### src/rtl/rmii_tx_if.sv
// Byte stream feeding the RMII transmitter.
// Handshake: a byte moves on a rising edge where s_valid && s_ready; s_ready
// is offered only in the single accept slot per byte and is never held open.
interface rmii_tx_if;
  logic [7:0] s_data;
  logic       s_valid;
  logic       s_last;
  logic       s_ready;

  modport master (output s_data, output s_valid, output s_last, input s_ready);
  modport slave  (input s_data, input s_valid, input s_last, output s_ready);
endinterface

### src/rtl/rmii_tx.sv
// RMII frame transmitter: preamble/SFD, payload with zero pad, CRC-32 FCS, IPG.
// The line outputs are registered from the next-state values, so they line up with the state register.
module rmii_tx #(
  parameter int MIN_FRAME = 60,
  parameter int IPG_BYTES = 12
) (
  input  logic       eth_clk,
  input  logic       rst,
  rmii_tx_if.slave   s,
  output logic [1:0] eth_txd,
  output logic       eth_txen,
  output logic       busy,
  output logic       frame_done,
  output logic       underrun,
  output logic [2:0] dbg_state
);

  typedef enum logic [2:0] {
    S_IDLE     = 3'd0,
    S_PREAMBLE = 3'd1,
    S_SFD      = 3'd2,
    S_DATA     = 3'd3,
    S_PAD      = 3'd4,
    S_FCS      = 3'd5,
    S_IPG      = 3'd6
  } state_t;

  localparam int          IPG_CYC  = IPG_BYTES * 4;
  localparam logic [31:0] CRC_POLY = 32'hEDB88320;
  localparam logic [31:0] CRC_INIT = 32'hFFFF_FFFF;

  state_t      r_state, w_state_nxt;
  logic [1:0]  r_dib, w_dib_nxt;
  logic [15:0] r_cyc, w_cyc_nxt;
  logic [10:0] r_cnt, w_cnt_nxt, w_cnt_inc;
  logic [7:0]  r_byte, w_byte_nxt;
  logic        r_last, w_last_nxt;
  logic [31:0] r_crc, w_crc_nxt, w_crc_upd;
  logic [1:0]  r_txd, w_txd_nxt;
  logic        r_txen, w_txen_nxt;
  logic        r_frame_done, w_frame_done_nxt;
  logic [1:0]  w_cur_dibit;
  logic        w_ready;
  logic        w_below_min;

  // Reflected CRC-32 advanced by one dibit, bit 0 of the dibit first.
  function automatic logic [31:0] crc_dibit(input logic [31:0] c, input logic [1:0] d);
    logic [31:0] x;
    x = c;
    for (int i = 0; i < 2; i++) begin
      if (x[0] ^ d[i]) x = (x >> 1) ^ CRC_POLY;
      else             x = x >> 1;
    end
    return x;
  endfunction

  assign w_cur_dibit = r_byte[{r_dib, 1'b0} +: 2];
  assign w_crc_upd   = crc_dibit(r_crc, w_cur_dibit);
  assign w_cnt_inc   = (r_cnt == 11'h7FF) ? r_cnt : r_cnt + 11'd1;
  assign w_below_min = ({21'd0, w_cnt_inc} < 32'(MIN_FRAME));

  // Accept slot: last dibit of SFD, or last dibit of a byte that was not the final one.
  assign w_ready = (r_dib == 2'd3) &&
                   ((r_state == S_SFD) || ((r_state == S_DATA) && !r_last));

  always_comb begin
    w_state_nxt      = r_state;
    w_dib_nxt        = r_dib;
    w_cyc_nxt        = r_cyc;
    w_cnt_nxt        = r_cnt;
    w_byte_nxt       = r_byte;
    w_last_nxt       = r_last;
    w_crc_nxt        = r_crc;
    w_frame_done_nxt = 1'b0;

    unique case (r_state)
      S_IDLE: begin
        w_crc_nxt = CRC_INIT;
        if (s.s_valid) begin
          w_state_nxt = S_PREAMBLE;
          w_cyc_nxt   = 16'd0;
          w_dib_nxt   = 2'd0;
          w_cnt_nxt   = 11'd0;
        end
      end

      S_PREAMBLE: begin
        w_crc_nxt = CRC_INIT;
        if (r_cyc == 16'd27) begin
          w_state_nxt = S_SFD;
          w_cyc_nxt   = 16'd0;
          w_dib_nxt   = 2'd0;
        end else begin
          w_cyc_nxt = r_cyc + 16'd1;
        end
      end

      S_SFD: begin
        w_crc_nxt = CRC_INIT;
        w_dib_nxt = r_dib + 2'd1;
        if (r_dib == 2'd3) begin
          if (s.s_valid) begin
            w_state_nxt = S_DATA;
            w_byte_nxt  = s.s_data;
            w_last_nxt  = s.s_last;
          end else begin
            w_state_nxt = S_IPG;
            w_cyc_nxt   = 16'd0;
          end
        end
      end

      S_DATA: begin
        w_crc_nxt = w_crc_upd;
        w_dib_nxt = r_dib + 2'd1;
        if (r_dib == 2'd3) begin
          w_cnt_nxt = w_cnt_inc;
          if (!r_last) begin
            if (s.s_valid) begin
              w_byte_nxt = s.s_data;
              w_last_nxt = s.s_last;
            end else begin
              w_state_nxt = S_IPG;
              w_cyc_nxt   = 16'd0;
            end
          end else if (w_below_min) begin
            w_state_nxt = S_PAD;
            w_byte_nxt  = 8'h00;
          end else begin
            w_state_nxt = S_FCS;
            w_cyc_nxt   = 16'd0;
          end
        end
      end

      S_PAD: begin
        w_crc_nxt = w_crc_upd;
        w_dib_nxt = r_dib + 2'd1;
        if (r_dib == 2'd3) begin
          w_cnt_nxt = w_cnt_inc;
          if (!w_below_min) begin
            w_state_nxt = S_FCS;
            w_cyc_nxt   = 16'd0;
          end
        end
      end

      S_FCS: begin
        w_dib_nxt = r_dib + 2'd1;
        if (r_cyc == 16'd15) begin
          w_state_nxt      = S_IPG;
          w_cyc_nxt        = 16'd0;
          w_frame_done_nxt = 1'b1;
        end else begin
          w_cyc_nxt = r_cyc + 16'd1;
        end
      end

      S_IPG: begin
        if (r_cyc == 16'(IPG_CYC - 1)) begin
          w_cyc_nxt = 16'd0;
          w_dib_nxt = 2'd0;
          w_cnt_nxt = 11'd0;
          // A waiting frame starts straight out of the gap so the gap stays exact.
          w_state_nxt = s.s_valid ? S_PREAMBLE : S_IDLE;
        end else begin
          w_cyc_nxt = r_cyc + 16'd1;
        end
      end

      default: begin
        w_state_nxt = S_IDLE;
      end
    endcase

    w_txd_nxt  = 2'b00;
    w_txen_nxt = 1'b0;
    unique case (w_state_nxt)
      S_PREAMBLE: begin
        w_txen_nxt = 1'b1;
        w_txd_nxt  = 2'b01;
      end
      S_SFD: begin
        w_txen_nxt = 1'b1;
        w_txd_nxt  = (w_dib_nxt == 2'd3) ? 2'b11 : 2'b01;
      end
      S_DATA, S_PAD: begin
        w_txen_nxt = 1'b1;
        w_txd_nxt  = w_byte_nxt[{w_dib_nxt, 1'b0} +: 2];
      end
      S_FCS: begin
        w_txen_nxt = 1'b1;
        w_txd_nxt  = ~w_crc_nxt[{w_cyc_nxt[3:0], 1'b0} +: 2];
      end
      default: begin
        w_txen_nxt = 1'b0;
        w_txd_nxt  = 2'b00;
      end
    endcase
  end

  always_ff @(posedge eth_clk) begin
    if (rst) begin
      r_state      <= S_IDLE;
      r_dib        <= 2'd0;
      r_cyc        <= 16'd0;
      r_cnt        <= 11'd0;
      r_byte       <= 8'h00;
      r_last       <= 1'b0;
      r_crc        <= CRC_INIT;
      r_txd        <= 2'b00;
      r_txen       <= 1'b0;
      r_frame_done <= 1'b0;
    end else begin
      r_state      <= w_state_nxt;
      r_dib        <= w_dib_nxt;
      r_cyc        <= w_cyc_nxt;
      r_cnt        <= w_cnt_nxt;
      r_byte       <= w_byte_nxt;
      r_last       <= w_last_nxt;
      r_crc        <= w_crc_nxt;
      r_txd        <= w_txd_nxt;
      r_txen       <= w_txen_nxt;
      r_frame_done <= w_frame_done_nxt;
    end
  end

  assign s.s_ready  = w_ready;
  assign eth_txd    = r_txd;
  assign eth_txen   = r_txen;
  assign busy       = (r_state != S_IDLE);
  assign frame_done = r_frame_done;
  assign underrun   = w_ready & ~s.s_valid;
  assign dbg_state  = r_state;

endmodule

### src/flat_wrapper.sv
// flat-port wrapper written by rule: the top's interface ports become plain ports
module rmii_tx_flat 
#(
  parameter int MIN_FRAME = 60,
  parameter int IPG_BYTES = 12
)
  (eth_clk, rst, eth_txd, eth_txen, busy, frame_done, underrun, dbg_state, s_s_data, s_s_valid, s_s_last, s_s_ready);
  rmii_tx_if s_i ();
  input  logic eth_clk;
  input  logic rst;
  output logic [1:0] eth_txd;
  output logic eth_txen;
  output logic busy;
  output logic frame_done;
  output logic underrun;
  output logic [2:0] dbg_state;
  input wire logic [$bits(s_i.s_data)-1:0] s_s_data;
  input wire logic [$bits(s_i.s_valid)-1:0] s_s_valid;
  input wire logic [$bits(s_i.s_last)-1:0] s_s_last;
  output wire logic [$bits(s_i.s_ready)-1:0] s_s_ready;
  assign s_i.s_data = s_s_data;
  assign s_i.s_valid = s_s_valid;
  assign s_i.s_last = s_s_last;
  assign s_s_ready = s_i.s_ready;
  rmii_tx #(.MIN_FRAME(MIN_FRAME), .IPG_BYTES(IPG_BYTES)) u_core (.eth_clk(eth_clk), .rst(rst), .s(s_i), .eth_txd(eth_txd), .eth_txen(eth_txen), .busy(busy), .frame_done(frame_done), .underrun(underrun), .dbg_state(dbg_state));
endmodule
### config.mk
export PLATFORM = asap7
export DESIGN_NAME = rmii_tx_flat
export DESIGN_NICKNAME = d
export VERILOG_FILES = /design/src/rtl/rmii_tx_if.sv /design/src/rtl/rmii_tx.sv /design/src/flat_wrapper.sv
export SDC_FILE = /design/constraint.sdc
export NUM_CORES = 1
export LEC_CHECK = 0
export ABC_CLOCK_PERIOD_IN_PS = 588
export BUFFER_PORTS_ARGS = -buffer_cell BUFx2_ASAP7_75t_R
export CORE_UTILIZATION = 50
export CORNER = TC
export CTS_BUF_LIST = BUFx4_ASAP7_75t_R
export CTS_CLUSTER_DIAMETER = 5
export DETAILED_ROUTE_END_ITERATION = 12
export GPL_ROUTABILITY_DRIVEN = 0
export PLACE_DENSITY = 0.75
export SLEW_MARGIN = 10
export SYNTH_ARGS = -nofsm -noshare
export SYNTH_HDL_FRONTEND = slang
export SYNTH_SLANG_ARGS = --single-unit
### constraint.sdc
# times in ps, capacitances in fF
create_clock -name eth_clk -period 588 [get_ports eth_clk]
set_input_delay 176.4 -clock eth_clk [delete_from_list [all_inputs] [get_ports eth_clk]]
set_output_delay 176.4 -clock eth_clk [all_outputs]
set_load 5 [all_outputs]
==> flow_metrics.py, run 1 <==
metrics = {
    "worst_setup_path": {
        "critPathMaxFanout": 14,
        "critPathLaunchType": "flop",
        "crit_type": "reg2out",
        "end_kind": "output pin",
        "crit_required_ps": 412,
        "arrival_ps": 325,
    },
    "sta": {
        "setup-tns-final_ps": 0,
        "tightest_slew_ps": 161,
        "rsz0062_at_grt": "no",
        "hold_ws_ps": 69.1,
        "skew_ps": 5.61,
        "setup_viol": 0,
        "slew_headroom": 0.496,
        "drv_slew": 0,
        "min_period_ps": 502,
        "post-route-period-util": 0.854,
        "hold_viol": 0,
        "max_clock_freq_mhz": 1990,
    },
    "logic_synthesis": {
        "synth_area_um2": 75.9,
        "synth_nets": 622,
        "synth_seq_cells": 77,
        "yosysWarnings": 1,
        "syn_area_per_cell_um2": 0.124,
        "synth_cells": 610,
        "async_flop_share": 0,
        "synth_cell_types": 39,
        "ys_seq_area_frac": 0.296,
        "synth-main-ff-cell": "DFFHQNx1",
    },
    "placement": {
        "dpl.hpwl_um": 1040,
        "portBuffers": 21,
    },
    "die": {
        "initial_core_util": 0.510,
        "dieArea_um2": 205,
        "die_w_um": 14.3,
        "pin_count": 22,
        "core_um2": 149,
        "rows": 45,
        "die_h_um": 14.3,
    },
    "finish": {
        "area_growth_pct": 4.53,
        "nets": 626,
        "drive_gt1_frac": 0.305,
        "insertedDiodeCount": 0,
        "final_util": 0.533,
    },
    "global_routing": {
        "grt-ovfl-total": 0,
        "grt_first_pass_wirelength_um": 2380,
        "grt_pass1_vias": 5037,
        "track_usage": 0.0874,
        "grt_max_degree": 27,
    },
    "worst_hold_path": {
        "hp-class": "reg2reg",
    },
    "drt": {
        "wl_um": 1470,
        "vias": 5646,
        "ant_nets": 0,
        "drc": 0,
        "drtIter0Drc": 297,
        "viasPerCell": 7.96,
        "wl_per_cell_um": 2.07,
        "drt_pass1_iterations": 4,
    },
    "cts": {
        "root_buffer": "BUFx4",
        "cts_resized": 0,
        "cts_tree": "built",
        "cts_buffers": 9,
        "clk_pin_slew_worst_paths_ps": 27,
        "post-cts-setup-buffers": 0,
        "hold_buffers": 0,
        "cts_sinks": 77,
        "htreeDepth": 3,
        "clk_latency_ps": 67,
        "cts_max_path_buffers": 2,
    },
    "pwr": {
        "p_per_area_mw_per_mm2": 3580,
        "ir_drop_mv": 1.03,
        "p_leak_nw": 75.5,
    },
    "status": {
        "status": "finished clean",
    },
    "flow_run": {
        "max_cap_viol_count": 0,
    },
}
-- state kept, by name, summed over array words and instances (netlist names) --
signal	count
u_core.r_crc	32
u_core.r_cyc	16
u_core.r_cnt	11
u_core.r_byte	8
u_core.dbg_state	3
u_core.eth_txd	2
u_core.r_dib	2
u_core.eth_txen	1
u_core.frame_done	1
u_core.r_last	1
-- metrics by stage --
step           cell area (um^2)  total power [mW]  worst slack (ps)  instances
2_1_floorplan              75.9             0.195              98.8        610
3_3_place_gp               77.9             0.200              63.2        693
3_5_place_dp               77.9             0.200              60.8        693
4_1_cts                    79.4             0.285              90.4        709
5_1_grt                    79.4             0.292              76.3        709
6_report                   79.4             0.284              86.1        709
-- cell usage after synthesis (all sizes together) (18+ instances only) --
library cell,instances,share of area
INV,44,0.026
DFFHQN,77,0.30
OR4,18,0.024
BUF,41,0.045
OR2,25,0.029
AO21,39,0.045
AND2,36,0.041
OA21,25,0.034
OR3,37,0.043
NAND2,62,0.071
AND3,21,0.024
NOR2,28,0.033
-- cells in the final DEF, fill, tap and decap left out, types with 2 or more instances in the layout --
cell	n
AO22x1	12
BUFx6f	2
BUFx2	21
AND5x1	4
OA22x2	4
AO21x1	38
OA21x2	25
XOR2x2	13
DFFHQNx1	77
AND2x2	36
AND4x1	11
OAI21x1	16
AO31x2	4
BUFx4	9
BUFx3	11
AOI21x1	13
NOR3x1	5
INVx1	42
AOI211x1	6
INVx3	2
NOR2x1	27
INVx2	5
XNOR2x2	8
OAI22x1	5
OR2x2	25
OA211x2	16
OR3x1	37
AO221x1	8
OR5x1	3
OA31x2	3
AOI22x1	16
AOI221x1	2
AO32x1	6
NAND2x1	62
AND3x1	21
OR4x1	18
-- layout make-up --
class	count	area, um^2
inverters	44	1.95
multi-input cells	448	48.1
clock inverters	7	0.510
fillers	759	69.6
flip-flops and latches	77	22.5
well taps	90	2.62
repair buffers	34	2.78
clock buffers	9	0.919
-- critical path: stages, from the launching register on --
cell and delay, ps:
DFFHQNx1 108, NOR2x1 54, AND3x1 40, AND2x2 26, BUFx2 27
-- where the power goes --
part           internal (mW)  switching [mW]
clock                 0.0321          0.0584
combinational         0.0156          0.0219
sequential             0.155         0.00156
-- cells by family after synthesis --
family | Yosys count | share of synthesized area
and+or+nand+nor | 251 | 0.306
AOI/OAI and AO/OA | 175 | 0.281
buffers and inverters | 85 | 0.0705
DFF | 77 | 0.296
xor gates and xnor gates | 22 | 0.0467
-- layer usage --
layer / routed length, um / GRT usage
M7: 0 / 0
M6: 0 / 0
M5: 31 / 0.0231
M4: 126 / 0.0207
M3: 715 / 0.170
M2: 597 / 0.210
-- final timing paths --
check / start / end / slack (ps) / cells past startpoint
worst max-delay path: u_core.r_dib[1]$_SDFF_PP0_ / s_s_ready / 86 / 4
worst min-delay path: u_core.r_cnt[5]$_SDFFE_PP0P_ / u_core.r_cnt[5]$_SDFFE_PP0P_ / 69 / 2
worst max register to register: u_core.dbg_state[2]$_SDFF_PP0_ / u_core.eth_txd[1]$_SDFF_PP0_ / 113 / 11
worst min register to register: u_core.r_cnt[5]$_SDFFE_PP0P_ / u_core.r_cnt[5]$_SDFFE_PP0P_ / 69 / 2
Power figures use the tool's default switching activity.
==> run 2, diff against run 1 <==
--- a/config.mk
+++ b/config.mk
@@ -5,6 +5,7 @@
 export SDC_FILE = /design/constraint.sdc
 export NUM_CORES = 1
 export LEC_CHECK = 0
+export ABC_AREA = 1
 export ABC_CLOCK_PERIOD_IN_PS = 588
 export BUFFER_PORTS_ARGS = -buffer_cell BUFx2_ASAP7_75t_R
 export CORE_UTILIZATION = 50
==> run 2 against run 1 <==
Net effect:
- area after synthesis is 13% higher
- critical endpoint unchanged
- sequential share of layout area is 3.1 points lower
- first-iteration DRC count is 42% lower
- highest routed layer unchanged
==> flow_metrics.py, run 2 <==
metrics = {
    "placement": {
        "dpl.hpwl_um": 1280,
        "place_ws_ps": 27.1,
        "dpl.cell_count": 846,
        "portBuffers": 21,
    },
    "sta": {
        "worst_slack_ps": 45.0,
        "max_clock_freq_mhz": 1840,
        "hold_viol": 0,
        "min_period_ps": 543,
        "tightest_slew_ps": 142,
        "rsz0062_at_grt": "no",
        "setup_viol": 0,
        "drv_slew": 0,
        "setup-tns-final_ps": 0,
        "skew_ps": 4.32,
        "slew_headroom": 0.556,
        "hold_ws_ps": 70.4,
        "post-route-period-util": 0.923,
    },
    "finish": {
        "nets": 773,
        "layout_commonest_cell": "INVx1",
        "area_growth_pct": 3.80,
        "insertedDiodeCount": 0,
        "regMostFlops": "u_core.r_crc",
        "final_cell_mix": "INVx1, NAND2x1, NOR2x1",
        "reg_top3": "u_core.r_crc (32), u_core.r_cyc (16), u_core.r_cnt (11)",
        "multi_input_area_um2": 55.6,
        "largest_reg_flops": 32,
        "stdcell_count": 861,
        "final_util": 0.526,
        "fillers": 858,
        "final-seq-area_um2": 22.5,
        "drive_gt1_frac": 0.205,
    },
    "worst_setup_path": {
        "r2r-end": "u_core.eth_txd[0]$_SDFF_PP0_",
        "crit_required_ps": 412,
        "crit_type": "reg2out",
        "critPathMaxFanout": 11,
        "arrival_ps": 367,
        "reg2regPathDepth": 16,
        "critPathLaunchType": "flop",
        "worstReg2RegStart": "u_core.r_cyc[0]$_SDFF_PP0_",
        "reg2reg_slack_ps": 75,
        "end_kind": "output pin",
    },
    "logic_synthesis": {
        "netlist_top_cells_count": "INVx1, NAND2x1, NOR2x1, DFFHQNx1, AO21x1",
        "synth_seq_cells": 77,
        "async_flop_share": 0,
        "synth_nets": 770,
        "synth_cell_types": 35,
        "synth_area_um2": 85.9,
        "ys_seq_area_frac": 0.261,
        "yosysWarnings": 1,
        "syn_area_per_cell_um2": 0.113,
        "synth.top_cell.area_share": 0.261,
        "synth-main-ff-cell": "DFFHQNx1",
        "synth_top_area_cell": "DFFHQNx1",
        "yosysMostFrequentCell": "INVx1",
        "synth_cells": 758,
        "synthTopCellsByArea": "DFFHQNx1, NAND2x1, NOR2x1",
    },
    "die": {
        "core_um2": 169,
        "die_w_um": 15.1,
        "pin_count": 22,
        "die_h_um": 15.1,
        "dieArea_um2": 228,
        "initial_core_util": 0.507,
        "rows": 48,
    },
    "cts": {
        "post-cts-setup-buffers": 0,
        "cts_sinks": 77,
        "cts_buffers": 9,
        "htreeDepth": 3,
        "cts_resized": 0,
        "hold_buffers": 0,
        "clk_latency_ps": 66,
        "root_buffer": "BUFx4",
        "cts_max_path_buffers": 2,
        "cts_tree": "built",
        "clk_pin_slew_worst_paths_ps": 26,
    },
    "global_routing": {
        "grt_max_degree": 34,
        "grt-ovfl-total": 0,
        "track_usage": 0.0950,
        "grt_first_pass_wirelength_um": 2830,
        "grt_pass1_vias": 5966,
    },
    "pwr": {
        "ir_drop_mv": 1.05,
        "power_frac_seq": 0.539,
        "p_switching_mw": 0.0884,
        "pwr-share-clk": 0.321,
        "swShare": 0.299,
        "p_per_area_mw_per_mm2": 3320,
        "p_int_mw": 0.207,
        "p_leak_nw": 85.4,
        "power_frac_comb": 0.140,
    },
    "drt": {
        "vias": 6331,
        "drtIter0Drc": 172,
        "drt_pass1_iterations": 4,
        "wl_per_cell_um": 2.00,
        "wl_um": 1720,
        "drc": 0,
        "viasPerCell": 7.35,
        "ant_nets": 0,
    },
    "worst_hold_path": {
        "hp-class": "reg2reg",
        "hp-start": "u_core.r_crc[12]$_SDFF_PP1_",
        "hold_path_depth": 2,
        "hold_end": "u_core.r_crc[12]$_SDFF_PP1_",
    },
    "status": {
        "status": "finished clean",
    },
    "flow_run": {
        "max_cap_viol_count": 0,
    },
}
## run 2: cell count changes after synthesis, moves of 24 or more
cell / before / now
NOR2x1: 27 / 83
OR3x1: 37 / 13
INVx1: 42 / 103
OAI21x1: 16 / 46
AOI21x1: 13 / 42
AO21x1: 38 / 68
## run 2: metrics by stage
step / power [mW] / cell area (um^2)
floorplan: 0.203 / 85.9
global placement: 0.206 / 87.7
detailed placement: 0.207 / 87.7
CTS: 0.297 / 89.2
global route: 0.303 / 89.2
finish: 0.296 / 89.2
## run 2: worst max path at each step
stage	startpoint	endpoint	slack (ps)
after floorplan	s_s_valid	u_core.eth_txd[0]$_SDFF_PP0_	54
after detailed placement	s_s_valid	u_core.eth_txd[1]$_SDFF_PP0_	27
after CTS	u_core.dbg_state[2]$_SDFF_PP0_	s_s_ready	52
final	u_core.dbg_state[2]$_SDFF_PP0_	s_s_ready	45
after global placement	s_s_valid	u_core.eth_txd[1]$_SDFF_PP0_	33
after global routing	u_core.dbg_state[2]$_SDFF_PP0_	s_s_ready	32
## run 2: layer usage
layer  wire length, um  global-route usage  share of wire  up-vias
M1                   -                   -              -     2521
M2                 677               0.215           0.39     3476
M3                 887               0.200           0.51      297
M4                 122              0.0180          0.071       37
M5                  37              0.0242          0.021        0
M6                   0                   0              0        0
M7                   0                   0              0        -
## run 2: final cells by class
type                    count  area share
multi-input cells         538       0.623
flip-flops and latches     77       0.252
inverters                 109      0.0548
well taps                  96      0.0314
repair buffers             26      0.0221
clock buffers              10      0.0114
clock inverters             5     0.00523
## run 2: critical path: stages, from the launching register on
cell      delay [ps]
DFFHQNx1          83
INVx2             36
NOR2x1            57
INVx1             28
AO21x1            36
NOR2x1            24
BUFx2             35
## run 2: logic make-up (layout without fill, tap and decap cells)
family / Yosys count / count (layout) / synth area share
simple gates: 291 / 291 / 0.324
xor+xnor: 15 / 15 / 0.0280
buf+inv: 143 / 150 / 0.0917
compound gates: 232 / 232 / 0.295
flops: 77 / 77 / 0.261
## run 2: power groups by stage
stage	combinational [mW]	sequential [mW]	clock (mW)
after global placement	0.0405	0.166	0
after detailed placement	0.0410	0.166	0
final	0.0414	0.159	0.0948
after floorplan	0.0377	0.165	0
after global routing	0.0433	0.160	0.101
after CTS	0.0412	0.159	0.0959
